===== src/rtl/keypad_encoder.sv =====
// 4x4 matrix keypad scanner: strobes rows, synchronizes and debounces column
// returns, and delivers the lowest pressed key index over a valid/ready handshake.
module keypad_encoder #(
   parameter int SCAN_DIV = 4,
   parameter int DEBOUNCE = 3
) (
   input  logic       clk,
   input  logic       rst_n,
   output logic [3:0] row_l,
   input  logic [3:0] col_l,
   output logic [3:0] code,
   output logic       valid,
   input  logic       ready,
   output logic       overrun
);

   localparam int SW = (SCAN_DIV > 1) ? $clog2(SCAN_DIV) : 1;
   localparam int CW = $clog2(DEBOUNCE + 1);
   localparam logic [SW-1:0] SLOT_LAST = SW'(SCAN_DIV - 1);
   localparam logic [CW-1:0] CNT_DONE  = CW'(DEBOUNCE);
   localparam logic [CW-1:0] CNT_ONE   = CW'(1);

   typedef enum logic [1:0] {
      S_IDLE  = 2'd0,
      S_PRESS = 2'd1,
      S_HELD  = 2'd2,
      S_REL   = 2'd3
   } state_t;

   // Lowest-numbered asserted column of an active-high press vector.
   function automatic logic [1:0] low_col(input logic [3:0] p);
      logic [1:0] c;
      if (p[0]) begin
         c = 2'd0;
      end else if (p[1]) begin
         c = 2'd1;
      end else if (p[2]) begin
         c = 2'd2;
      end else begin
         c = 2'd3;
      end
      return c;
   endfunction

   logic [SW-1:0] slot_q, slot_d;
   logic [1:0]    row_q, row_d;
   logic [3:0]    row_l_q, row_l_d;
   logic [3:0]    sync1_q, sync1_d;
   logic [3:0]    sync2_q, sync2_d;
   logic          acc_hit_q, acc_hit_d;
   logic [3:0]    acc_idx_q, acc_idx_d;
   state_t        state_q, state_d;
   logic [3:0]    cand_q, cand_d;
   logic [CW-1:0] cnt_q, cnt_d;
   logic [3:0]    code_q, code_d;
   logic          valid_q, valid_d;
   logic          overrun_q, overrun_d;

   logic          slot_last_s;
   logic          eval_s;
   logic [3:0]    pressed_s;
   logic          row_hit_s;
   logic [3:0]    row_idx_s;
   logic          frame_hit_s;
   logic [3:0]    frame_idx_s;
   logic [CW-1:0] cnt_inc_s;
   logic          emit_s;

   assign slot_last_s = (slot_q == SLOT_LAST);
   assign eval_s      = slot_last_s && (row_q == 2'd3);
   assign pressed_s   = ~sync2_q;
   assign row_hit_s   = (pressed_s != 4'b0000);
   assign row_idx_s   = {row_q, low_col(pressed_s)};
   assign cnt_inc_s   = cnt_q + CW'(1);

   // Rows are visited in ascending order, so the first hit in a frame is the lowest index.
   assign frame_hit_s = acc_hit_q || row_hit_s;
   assign frame_idx_s = acc_hit_q ? acc_idx_q : row_idx_s;

   // Row-slot timing and registered one-hot row strobe.
   always_comb begin
      slot_d   = slot_q;
      row_d    = row_q;
      if (slot_last_s) begin
         slot_d = {SW{1'b0}};
         row_d  = row_q + 2'd1;
      end else begin
         slot_d = slot_q + SW'(1);
         row_d  = row_q;
      end
      row_l_d  = ~(4'b0001 << row_d);
      sync1_d  = col_l;
      sync2_d  = sync1_q;
   end

   // Frame accumulator: latched at each row's last slot, cleared when the frame is evaluated.
   always_comb begin
      acc_hit_d = acc_hit_q;
      acc_idx_d = acc_idx_q;
      if (eval_s) begin
         acc_hit_d = 1'b0;
         acc_idx_d = 4'h0;
      end else if (slot_last_s && !acc_hit_q && row_hit_s) begin
         acc_hit_d = 1'b1;
         acc_idx_d = row_idx_s;
      end else begin
         acc_hit_d = acc_hit_q;
         acc_idx_d = acc_idx_q;
      end
   end

   // Debounce FSM, stepped once per frame.
   always_comb begin
      state_d = state_q;
      cand_d  = cand_q;
      cnt_d   = cnt_q;
      emit_s  = 1'b0;
      if (eval_s) begin
         case (state_q)
            S_IDLE: begin
               if (frame_hit_s) begin
                  cand_d  = frame_idx_s;
                  cnt_d   = CNT_ONE;
                  state_d = S_PRESS;
               end else begin
                  state_d = S_IDLE;
               end
            end
            S_PRESS: begin
               if (!frame_hit_s) begin
                  state_d = S_IDLE;
               end else if (frame_idx_s != cand_q) begin
                  cand_d = frame_idx_s;
                  cnt_d  = CNT_ONE;
               end else if (cnt_inc_s == CNT_DONE) begin
                  cnt_d   = cnt_inc_s;
                  emit_s  = 1'b1;
                  state_d = S_HELD;
               end else begin
                  cnt_d = cnt_inc_s;
               end
            end
            S_HELD: begin
               if (!frame_hit_s) begin
                  cnt_d   = CNT_ONE;
                  state_d = S_REL;
               end else begin
                  state_d = S_HELD;
               end
            end
            S_REL: begin
               if (frame_hit_s) begin
                  state_d = S_HELD;
               end else if (cnt_inc_s == CNT_DONE) begin
                  cnt_d   = cnt_inc_s;
                  state_d = S_IDLE;
               end else begin
                  cnt_d = cnt_inc_s;
               end
            end
            default: begin
               state_d = S_IDLE;
            end
         endcase
      end else begin
         state_d = state_q;
      end
   end

   // Handshake: an emit coinciding with a transfer replaces the code; otherwise a pending code wins.
   always_comb begin
      code_d    = code_q;
      valid_d   = valid_q;
      overrun_d = overrun_q;
      if (emit_s) begin
         if (!valid_q || ready) begin
            code_d  = cand_q;
            valid_d = 1'b1;
         end else begin
            overrun_d = 1'b1;
         end
      end else if (valid_q && ready) begin
         valid_d = 1'b0;
      end else begin
         valid_d = valid_q;
      end
   end

   // State registers.
   always_ff @(posedge clk or negedge rst_n) begin
      if (!rst_n) begin
         slot_q    <= {SW{1'b0}};
         row_q     <= 2'd0;
         row_l_q   <= 4'b1110;
         sync1_q   <= 4'b1111;
         sync2_q   <= 4'b1111;
         acc_hit_q <= 1'b0;
         acc_idx_q <= 4'h0;
         state_q   <= S_IDLE;
         cand_q    <= 4'h0;
         cnt_q     <= {CW{1'b0}};
         code_q    <= 4'h0;
         valid_q   <= 1'b0;
         overrun_q <= 1'b0;
      end else begin
         slot_q    <= slot_d;
         row_q     <= row_d;
         row_l_q   <= row_l_d;
         sync1_q   <= sync1_d;
         sync2_q   <= sync2_d;
         acc_hit_q <= acc_hit_d;
         acc_idx_q <= acc_idx_d;
         state_q   <= state_d;
         cand_q    <= cand_d;
         cnt_q     <= cnt_d;
         code_q    <= code_d;
         valid_q   <= valid_d;
         overrun_q <= overrun_d;
      end
   end

   assign row_l   = row_l_q;
   assign code    = code_q;
   assign valid   = valid_q;
   assign overrun = overrun_q;

endmodule


===== config.mk =====
export PLATFORM = asap7
export DESIGN_NAME = keypad_encoder
export DESIGN_NICKNAME = d
export VERILOG_FILES = /design/src/rtl/keypad_encoder.sv
export SDC_FILE = /design/constraint.sdc
export NUM_CORES = 1
export LEC_CHECK = 0
export BUFFER_PORTS_ARGS = -buffer_cell BUFx2_ASAP7_75t_R
export CAP_MARGIN = 20
export CORE_ASPECT_RATIO = 0.75
export CORE_MARGIN = 1
export CORE_UTILIZATION = 36
export CORNER = BC
export DETAILED_ROUTE_END_ITERATION = 7
export PLACE_DENSITY_LB_ADDON = 0.15
export SYNTH_ARGS = -nofsm -noshare
export SYNTH_HDL_FRONTEND = slang
export SYNTH_SLANG_ARGS = --single-unit

===== constraint.sdc =====
# times in ps, capacitances in fF
create_clock -name clk -period 500 [get_ports clk]
set_input_delay 25 -clock clk [delete_from_list [all_inputs] [get_ports clk]]
set_output_delay 25 -clock clk [all_outputs]
set_load 2 [all_outputs]

==> results.yml, run 1 <==
outcome:
  outcome: "complete, no violations"
yosys:
  yosysUniqueCellTypes: 30
  synth-simple-area-share_pct: 16.71
  seq_area_frac_synth_pct: 55.08
  yosys.area_share.xor_xnor_pct: 3.995
  synth_comb_area_leader: "compound AO/OA/AOI/OAI gates"
  synth_compound_area_share_pct: 17.43
  syn_inst: 154
  synth.cell_area_sq_um: 24.09
  syn_avg_cell_area_sq_um: 0.1564
  synthAdderAreaFrac_pct: 0
  yosys_warnings: 1
  ys_ff_latch: 35
worst_hold_path:
  hold_depth: 3
  hold_path_startpoint: "ready"
  worst_hold_path_type: "in -> reg"
placement:
  io_buffers: 16
  dp_slack_ps: 257.4
  dp_hpwl_um: 271.9
  gp_congestion: 0.5580
power_and_ir_drop:
  finalPower_mw: 0.1873
  p_leak_nw: 14.49
  vdd_ir_drop_max_mv: 1.361
  p_per_area_mw_per_mm2: 6403
routing:
  dr_wl_m4_um: 24
  dr_wl_m3_um: 172
  wl_per_cell_um: 1.376
  top_layer: "M5"
  vias: 1508
  vias_per_cell: 5.669
  drt-total-wl_um: 366
  drc_errors: 0
  ant_nets: 0
  first_pass_iters: 2
  m2Wirelength_um: 159
  drt_iter0_drc: 23
setup_path:
  worstSetupEndpointType: "flop"
  path_cells: "OR4x1, OR2x6, OR2x2, OR4x2, OA21x2, AOI21x1"
  r2r.worst_path.cells: 6
  critPathLaunch: "row_q[0]$_DFF_PN0_"
  reg2reg_from: "row_q[0]$_DFF_PN0_"
  cp_slowest_cell: "DFFASRHQNx1"
  path_max_fanout: 10
  worstSetupStartpointType: "flop"
  path_class: "reg -> reg"
  required_ps: 525
  arrival_ps: 269
  max_stage_delay_ps: 60
global_routing:
  grt_use_total_pct: 4.687
  grt_max_degree: 36
  gr-total-overflow: 0
  grt_pass1_vias: 1415
  grt_pass1_wl_um: 624
sta:
  setup_viol: 0
  slew_viol_final: 0
  fin_crit_sh_pct: 48.82
  finalWorstSetupSlack_ps: 255.9
  hold_viol: 0
  fmax_mhz: 4097
  setup_tns_ps: 0
  rsz0062_at_grt: "false"
  slew_headroom_pct: 60.24
  min_period_ps: 244.1
  worst_pin_slew_ps: 127.2
  whs_ps: 3.314
  finClkSkew_ps: 3.110
floorplan:
  core_sq_um: 63.42
  start_util_pct: 37.98
  num_rows: 25
  io_pins: 17
  fp.dieArea_sq_um: 103.9
  dieHeight_um: 9.083
  die_x_um: 11.44
finish:
  diodes: 0
  nNetsFinal: 223
  area_growth_pct: 21.43
  drive_gt1_share_pct: 31.94
clocking:
  htree_levels: 2
  cts_tree: "built"
  clock_path_buffers: 2
  cts_sinks: 35
  ctsResizeCount: 0
  cts_buffers: 5
  cts.clk_slew.worst_paths_ps: 23
  clock_latency_ps: 37
  cts_root_buf: "BUFx2"
job:
  maxCapViolCount: 0
-- worst max-delay path: cells and delay by family, from the launching register on --
kind / cells / cell delay [ps]
DFF: 1 / 60
and+or+nand+nor: 4 / 138
AOI/OAI and AO/OA: 2 / 30
-- final cells by class --
type | count | area, sq um
sequential | 35 | 13.27
clock buffer | 7 | 0.7727
multi-input combinational | 86 | 9.185
inverter | 29 | 1.283
fill | 318 | 34.18
tie | 35 | 1.531
tap | 50 | 1.458
timing repair buffer | 24 | 1.750
-- per-layer routing --
metal	vias to the layer above	track usage, %
M6	0	0
M3	65	8.741
M2	841	10.77
M5	0	1.606
M7	-	0
M1	591	-
M4	11	1.819
-- final timing paths --
check,endpoint,slack [ps]
min in group asynchronous,valid$_DFFE_PN0P_,7
worst min-delay path,overrun$_DFFE_PN0P_,3
max in group asynchronous,sync1_q[1]$_DFF_PN1_,437
worst max register to register,code[3]$_DFFE_PN0P_,256
worst min register to register,sync2_q[2]$_DFF_PN1_,31
worst max-delay path,code[3]$_DFFE_PN0P_,256
-- logic make-up after synthesis --
| logic type | Yosys count |
|---|---|
| DFF | 35 |
| and+or+nand+nor | 42 |
| other | 1 |
| xor gates and xnor gates | 6 |
| AOI/OAI and AO/OA | 38 |
| buffers and inverters | 32 |
-- registers in the layout (all words and copies together) (netlist names), 2 cells and up --
signal	flops
code	4
slot_q	2
state_q	2
sync1_q	4
acc_idx_q	4
cnt_q	2
cand_q	4
sync2_q	4
row_q	2
row_l	4
-- Yosys cell counts, drive strengths merged --
cell type | number | area (sq um)
OR5 | 2 | 0.2333
BUF | 3 | 0.3062
AOI221 | 1 | 0.2041
NAND2 | 9 | 0.7873
OA211 | 7 | 0.8165
XOR2 | 4 | 0.6415
OAI21 | 1 | 0.1166
OR3 | 10 | 0.9331
XNOR2 | 2 | 0.3208
NOR2 | 9 | 0.8456
OA21 | 12 | 1.225
AND3 | 1 | 0.08748
TIEHI | 1 | 0.04374
AOI211 | 1 | 0.1750
AND2 | 3 | 0.2624
OR4 | 4 | 0.4374
OR2 | 4 | 0.4374
INV | 29 | 1.283
AOI22 | 2 | 0.2916
AO21 | 9 | 0.7873
DFFASRHQN | 35 | 13.27
AOI21 | 5 | 0.5832
-- through the flow --
step / util (%) / area [sq um] / std cells
detailed placement: 43.98 / 27.89 / 251
global placement: 43.98 / 27.89 / 251
CTS: 46.11 / 29.25 / 266
floorplan: - / 25.57 / 188
global route: 46.11 / 29.25 / 266
finish: 46.11 / 29.25 / 266
-- layout by cell type (no fill, tap or decap), drive strengths merged --
cell type,n
OAI21,1
OR2,4
BUF,31
AO21,9
NOR2,9
TIEHI,35
AND2,3
OR3,10
OR5,2
OA21,12
OA211,7
OR4,4
AND3,1
XOR2,4
INV,29
AOI221,1
XNOR2,2
AOI22,2
AOI211,1
DFFASRHQN,35
NAND2,9
AOI21,5
-- power breakdown --
part,leakage (nW),switching (mW),internal (mW),total [mW]
combinational,9.89,0.0165,0.0124,0.0289
sequential,4.01,0.00536,0.0838,0.0891
clock,0.598,0.0333,0.0359,0.0692
-- repair_timing --
item                      CTS  global route
hold buffers                8             0
hold endpoints to repair    4             0
setup buffers               0             0
No activity file was read; power rests on OpenSTA's default activity.
==> run 2, diff against run 1 <==
==> constraint.sdc (replaced) <==
# times in ps, capacitances in fF
create_clock -name clk -period 237 [get_ports clk]
set_input_delay 11.85 -clock clk [delete_from_list [all_inputs] [get_ports clk]]
set_output_delay 11.85 -clock clk [all_outputs]
set_load 2 [all_outputs]
==> run 2 against run 1 <==
- via count rose by 5.1%
- critical endpoint is now overrun$_DFFE_PN0P_
- clock-buffer cell count rose by 1
- maximum frequency grew 5.9%
- non-clock buffer count increased by 17
- hold slack got worse by 1.3 ps
- power increased by 110%
- register-to-register slack lost 250 ps
==> results.yml, run 2 (synthesis results as in run 1) <==
outcome:
  outcome: "complete, no violations"
clocking:
  htree_levels: 2
  cts_tree: "built"
  clock_path_buffers: 2
  cts.clk_slew.worst_paths_ps: 24
  clock_latency_ps: 38
  cts_buffers: 5
  cts_sinks: 35
  cts_root_buf: "BUFx2"
routing:
  first_pass_iters: 3
  drc_errors: 0
  dr_wl_m4_um: 24
  vias_per_cell: 5.581
  ant_nets: 0
  m2Wirelength_um: 163
  dr_wl_m3_um: 181
  wl_per_cell_um: 1.335
  vias: 1585
  drt_iter0_drc: 18
  drt-total-wl_um: 379
setup_path:
  reg2reg_from: "acc_hit_q$_DFFE_PN0P_"
  critPathLaunch: "acc_hit_q$_DFFE_PN0P_"
  required_ps: 262
  arrival_ps: 256
  r2r_end: "overrun$_DFFE_PN0P_"
  worstSetupStartpointType: "flop"
  crit_end: "overrun$_DFFE_PN0P_"
  r2r.worst_path.cells: 6
  path_max_fanout: 8
  worstSetupEndpointType: "flop"
  path_class: "reg -> reg"
  r2r_slack_ps: 6
finish:
  final_common_cell: "BUFx2"
  diodes: 0
  stdcell_count: 284
  final_cell_mix: "BUFx2 (37), DFFASRHQNx1 (35), TIEHIx1 (35)"
  nNetsFinal: 240
  area_growth_pct: 27.36
  drive_gt1_share_pct: 38.03
  post-route-util_pct: 48.37
  nFillCells: 348
global_routing:
  grt_pass1_wl_um: 650
  grt_max_degree: 36
  grt_use_total_pct: 4.908
  gr-total-overflow: 0
  grt_pass1_vias: 1480
sta:
  min_period_ps: 230.5
  worst_pin_slew_ps: 132.6
  rsz0062_at_grt: "false"
  hold_viol: 0
  fin_crit_sh_pct: 97.28
  fmax_mhz: 4338
  setup_tns_ps: 0
  whs_ps: 2.027
  slew_headroom_pct: 58.55
  slew_viol_final: 0
  setup_viol: 0
  finClkSkew_ps: 3.593
power_and_ir_drop:
  netSwitchingPower_mw: 0.1188
  vdd_ir_drop_max_mv: 3.360
  p_per_area_mw_per_mm2: 13030
  clock_power_share_pct: 35.7
  seq_power_share_pct: 47.1
  p_leak_nw: 16.08
  p_int_mw: 0.2808
  power_frac_comb_pct: 17.2
  switching_share_pct: 29.73
floorplan:
  start_util_pct: 37.98
  die_x_um: 11.44
  core_sq_um: 63.42
  num_rows: 25
  fp.dieArea_sq_um: 103.9
  dieHeight_um: 9.083
  io_pins: 17
placement:
  dp.cells: 259
  gp_congestion: 0.5443
  dp_hpwl_um: 287.2
  io_buffers: 16
job:
  maxCapViolCount: 0
worst_hold_path:
  worst_hold_path_type: "in -> async"
==> run 2: cell count changes in the layout (fill, tap and decap cells not counted) <==
cell,delta
AO21x1,-1
BUFx2,+8
OR5x2,+1
BUFx3,+10
AO21x2,+1
BUFx12,-1
OR5x1,-1
BUFx8,+1
==> run 2: timing repair <==
| action | in CTS | in global routing |
|---|---|---|
| gates resized for setup | 0 | 2 |
| hold buffers | 14 | 1 |
| setup buffers | 0 | 2 |
| hold endpoints to repair | 30 | 1 |
| setup endpoints to repair | 0 | 2 |
==> run 2: cell type report <==
type                    instances  area, sq um  share of cell area [%]
clock buffers                   8       0.7873                   2.567
inverters                      29        1.283                   4.183
multi-input cells              86        9.215                   30.04
flip-flops and latches         35        13.27                   43.25
well taps                      50        1.458                   4.753
tie cells                      35        1.531                   4.990
repair buffers                 41        3.135                   10.22
==> run 2: critical path, cell delays in order (launching register included) <==
cell	delay (ps)
DFFASRHQNx1	60
INVx2	17
AO21x2	20
XNOR2x2	26
OR5x2	47
OR5x1	37
NAND2x1	9
==> run 2: layer usage <==
| metal | GRT usage, % | share of wire [%] |
|---|---|---|
| M2 | 10.82 | 43 |
| M3 | 9.524 | 48 |
| M4 | 2.084 | 6.3 |
| M5 | 1.522 | 2.4 |
| M6 | 0 | 0 |
| M7 | 0 | 0 |
==> run 2: power groups by stage <==
stage          Clock (mW)  Combinational, mW  Sequential, mW
2_1_floorplan           0             0.0490           0.191
4_1_cts             0.145             0.0658           0.188
6_report            0.143             0.0688           0.188
3_3_place_gp            0             0.0599           0.193
5_1_grt             0.151             0.0724           0.189
3_5_place_dp            0             0.0608           0.193
==> run 2: stage by stage <==
stage	worst slack, ps	power [mW]	area (sq um)
6_report	6.458	0.3996	30.68
2_1_floorplan	15.40	0.2404	25.57
3_5_place_dp	3.753	0.2542	28.59
4_1_cts	0.5997	0.3990	30.40
3_3_place_gp	4.858	0.2530	28.59
5_1_grt	0.7809	0.4125	30.68
==> run 2: worst min path at each step <==
| stage | start | to | slack (ps) | cells after the start |
|---|---|---|---|---|
| 6_report | rst_n | cand_q[2]$_DFFE_PN0P_ | 2 | 2 |
| 5_1_grt | col_l[3] | sync1_q[3]$_DFF_PN1_ | 5 | 4 |
| 4_1_cts | ready | overrun$_DFFE_PN0P_ | 1 | 4 |
| 3_5_place_dp | col_l[2] | sync1_q[2]$_DFF_PN1_ | 13 | 1 |
| 3_3_place_gp | col_l[2] | sync1_q[2]$_DFF_PN1_ | 13 | 1 |
| 2_1_floorplan | rst_n | row_l[1]$_DFF_PN1_ | -14 | 0 |
==> run 3, diff against run 2 <==
--- a/config.mk
+++ b/config.mk
@@ -9,10 +9,12 @@
 export CAP_MARGIN = 20
 export CORE_ASPECT_RATIO = 0.75
 export CORE_MARGIN = 1
-export CORE_UTILIZATION = 36
+export CORE_UTILIZATION = 25
 export CORNER = BC
 export DETAILED_ROUTE_END_ITERATION = 7
 export PLACE_DENSITY_LB_ADDON = 0.15
+export RECOVER_POWER = 100
+export SKIP_LAST_GASP = 1
 export SYNTH_ARGS = -nofsm -noshare
 export SYNTH_HDL_FRONTEND = slang
 export SYNTH_SLANG_ARGS = --single-unit
==> run 3 against run 2 <==
- cell count increased by 4.2%
- maximum frequency increased by 0.46%
- clock-buffer cell count decreased by 1
- final area increased by 1.1%
- utilization decreased by 16 points
- flip-flop and latch count unchanged
- non-clock buffer count unchanged
- hold slack got worse by 0.64 ps
- critical path type unchanged
- highest routed layer unchanged
==> results.yml, run 3 (synthesis results as in run 1) <==
setup_path:
  max_stage_delay_ps: 58
  worstSetupStartpointType: "flop"
  worstSetupEndpointType: "flop"
  arrival_ps: 259
  required_ps: 266
  path_max_fanout: 7
  crit_top_cell: "AO21x1"
  r2r.worst_path.cells: 7
  path_cells: "AND2x2, AO21x1, XOR2x2, OR5x1, BUFx3, AOI221x1, AO21x1"
  cp_slowest_cell: "DFFASRHQNx1"
  path_class: "reg -> reg"
sta:
  slew_viol_final: 0
  fmax_mhz: 4358
  fin_crit_sh_pct: 96.83
  setup_tns_ps: 0
  min_period_ps: 229.5
  finClkSkew_ps: 2.458
  setup_viol: 0
  worst_pin_slew_ps: 136.1
  slew_headroom_pct: 57.48
  hold_viol: 0
  rsz0062_at_grt: "false"
clocking:
  clock_latency_ps: 42
  cts_tree: "built"
  clock_path_buffers: 2
  cts_sinks: 35
  cts_buffers: 5
  postCtsSetupBuffers: 0
  htree_levels: 2
  cts.clk_slew.worst_paths_ps: 17
  cts_root_buf: "BUFx4"
  ctsResizeCount: 0
  cts_hold_buf: 15
power_and_ir_drop:
  p_per_area_mw_per_mm2: 13550
  p_leak_nw: 15.97
  vdd_ir_drop_max_mv: 7.312
  finalPower_mw: 0.4203
floorplan:
  start_util_pct: 25.50
  num_rows: 31
  fp.dieArea_sq_um: 140.0
  dieHeight_um: 10.50
  die_x_um: 13.33
  io_pins: 17
  core_sq_um: 94.46
job:
  maxCapViolCount: 0
placement:
  dp.cells: 273
  dp_hpwl_um: 299.4
  io_buffers: 16
  gp_congestion: 0.4896
finish:
  nNetsFinal: 240
  drive_gt1_share_pct: 36.75
  nFillCells: 485
  final_cell_mix: "DFFASRHQNx1 (35), TIEHIx1 (35), BUFx2 (34)"
  area_growth_pct: 28.75
  post-route-util_pct: 32.83
  stdcell_count: 296
  diodes: 0
routing:
  dr_wl_m4_um: 23
  wl_per_cell_um: 1.395
  drt-total-wl_um: 413
  ant_nets: 0
  vias: 1567
  dr_wl_m3_um: 177
  drt_iter0_drc: 52
  vias_per_cell: 5.294
  first_pass_iters: 2
  drc_errors: 0
  m2Wirelength_um: 199
outcome:
  outcome: "complete, no violations"
global_routing:
  grt_max_degree: 36
  m2_usage_pct: 9.885
  busiest_layer: "M2"
  grt_use_total_pct: 3.936
  grt_util_m4_pct: 2.045
  grt_pass1_vias: 1438
  grt_use_m3_pct: 6.217
  grt_pass1_wl_um: 691
  gr-total-overflow: 0
worst_hold_path:
  worst_hold_path_type: "in -> async"
run 3: area by class of cell:
type | instances | area, sq um | area share, %
clock buffers | 7 | 0.8165 | 2.633
clock inverters | 1 | 0.08748 | 0.2821
inverters | 29 | 1.283 | 4.137
multi-input cells | 86 | 9.113 | 29.38
flip-flops and latches | 35 | 13.27 | 42.78
well taps | 62 | 1.808 | 5.830
tie cells | 35 | 1.531 | 4.937
repair buffers | 41 | 3.106 | 10.01
run 3: per-layer routing:
| metal | up-vias | share of wire, % |
|---|---|---|
| M7 | - | 0 |
| M6 | 0 | 0 |
| M5 | 0 | 2.9 |
| M4 | 15 | 5.6 |
| M3 | 38 | 43 |
| M2 | 888 | 48 |
| M1 | 626 | - |
run 3: stage by stage:
step | cell area, sq um | hold slack (ps) | setup slack [ps]
6_report | 31.01 | 1.382 | 7.512
5_1_grt | 31.01 | 1.975 | 0.3590
4_1_cts | 31.11 | 1.748 | 5.861
3_5_place_dp | 29.12 | 12.96 | 9.392
3_3_place_gp | 29.12 | 12.90 | 11.77
2_1_floorplan | 25.57 | -13.94 | 15.40
run 3: where the power goes:
group	internal, mW	leakage (nW)	switching [mW]	total [mW]
combinational	0.0302	11.2	0.0354	0.0657
clock	0.0868	0.718	0.0787	0.165
sequential	0.178	4.01	0.0117	0.189
total	0.295	16.0	0.126	0.420
run 3: path summary, 6_finish.rpt:
| kind | startpoint | to | slack [ps] |
|---|---|---|---|
| max | acc_hit_q$_DFFE_PN0P_ | cnt_q[1]$_DFFE_PN0P_ | 8 |
| min | rst_n | code[1]$_DFFE_PN0P_ | 1 |
| max reg2reg | acc_hit_q$_DFFE_PN0P_ | cnt_q[1]$_DFFE_PN0P_ | 8 |
| min reg2reg | sync1_q[0]$_DFF_PN1_ | sync2_q[0]$_DFF_PN1_ | 31 |
| max in group asynchronous | rst_n | sync1_q[0]$_DFF_PN1_ | 174 |
| min in group clk | col_l[0] | sync1_q[0]$_DFF_PN1_ | 3 |
run 3: worst max-delay path, delay by kind of cell (launching register included):
kind,cells,cell delay (ps)
buffers and inverters,1,22
AND/OR/NAND/NOR,2,70
XOR/XNOR,1,21
flip-flops,1,58
AO/OA/AOI/OAI,3,45
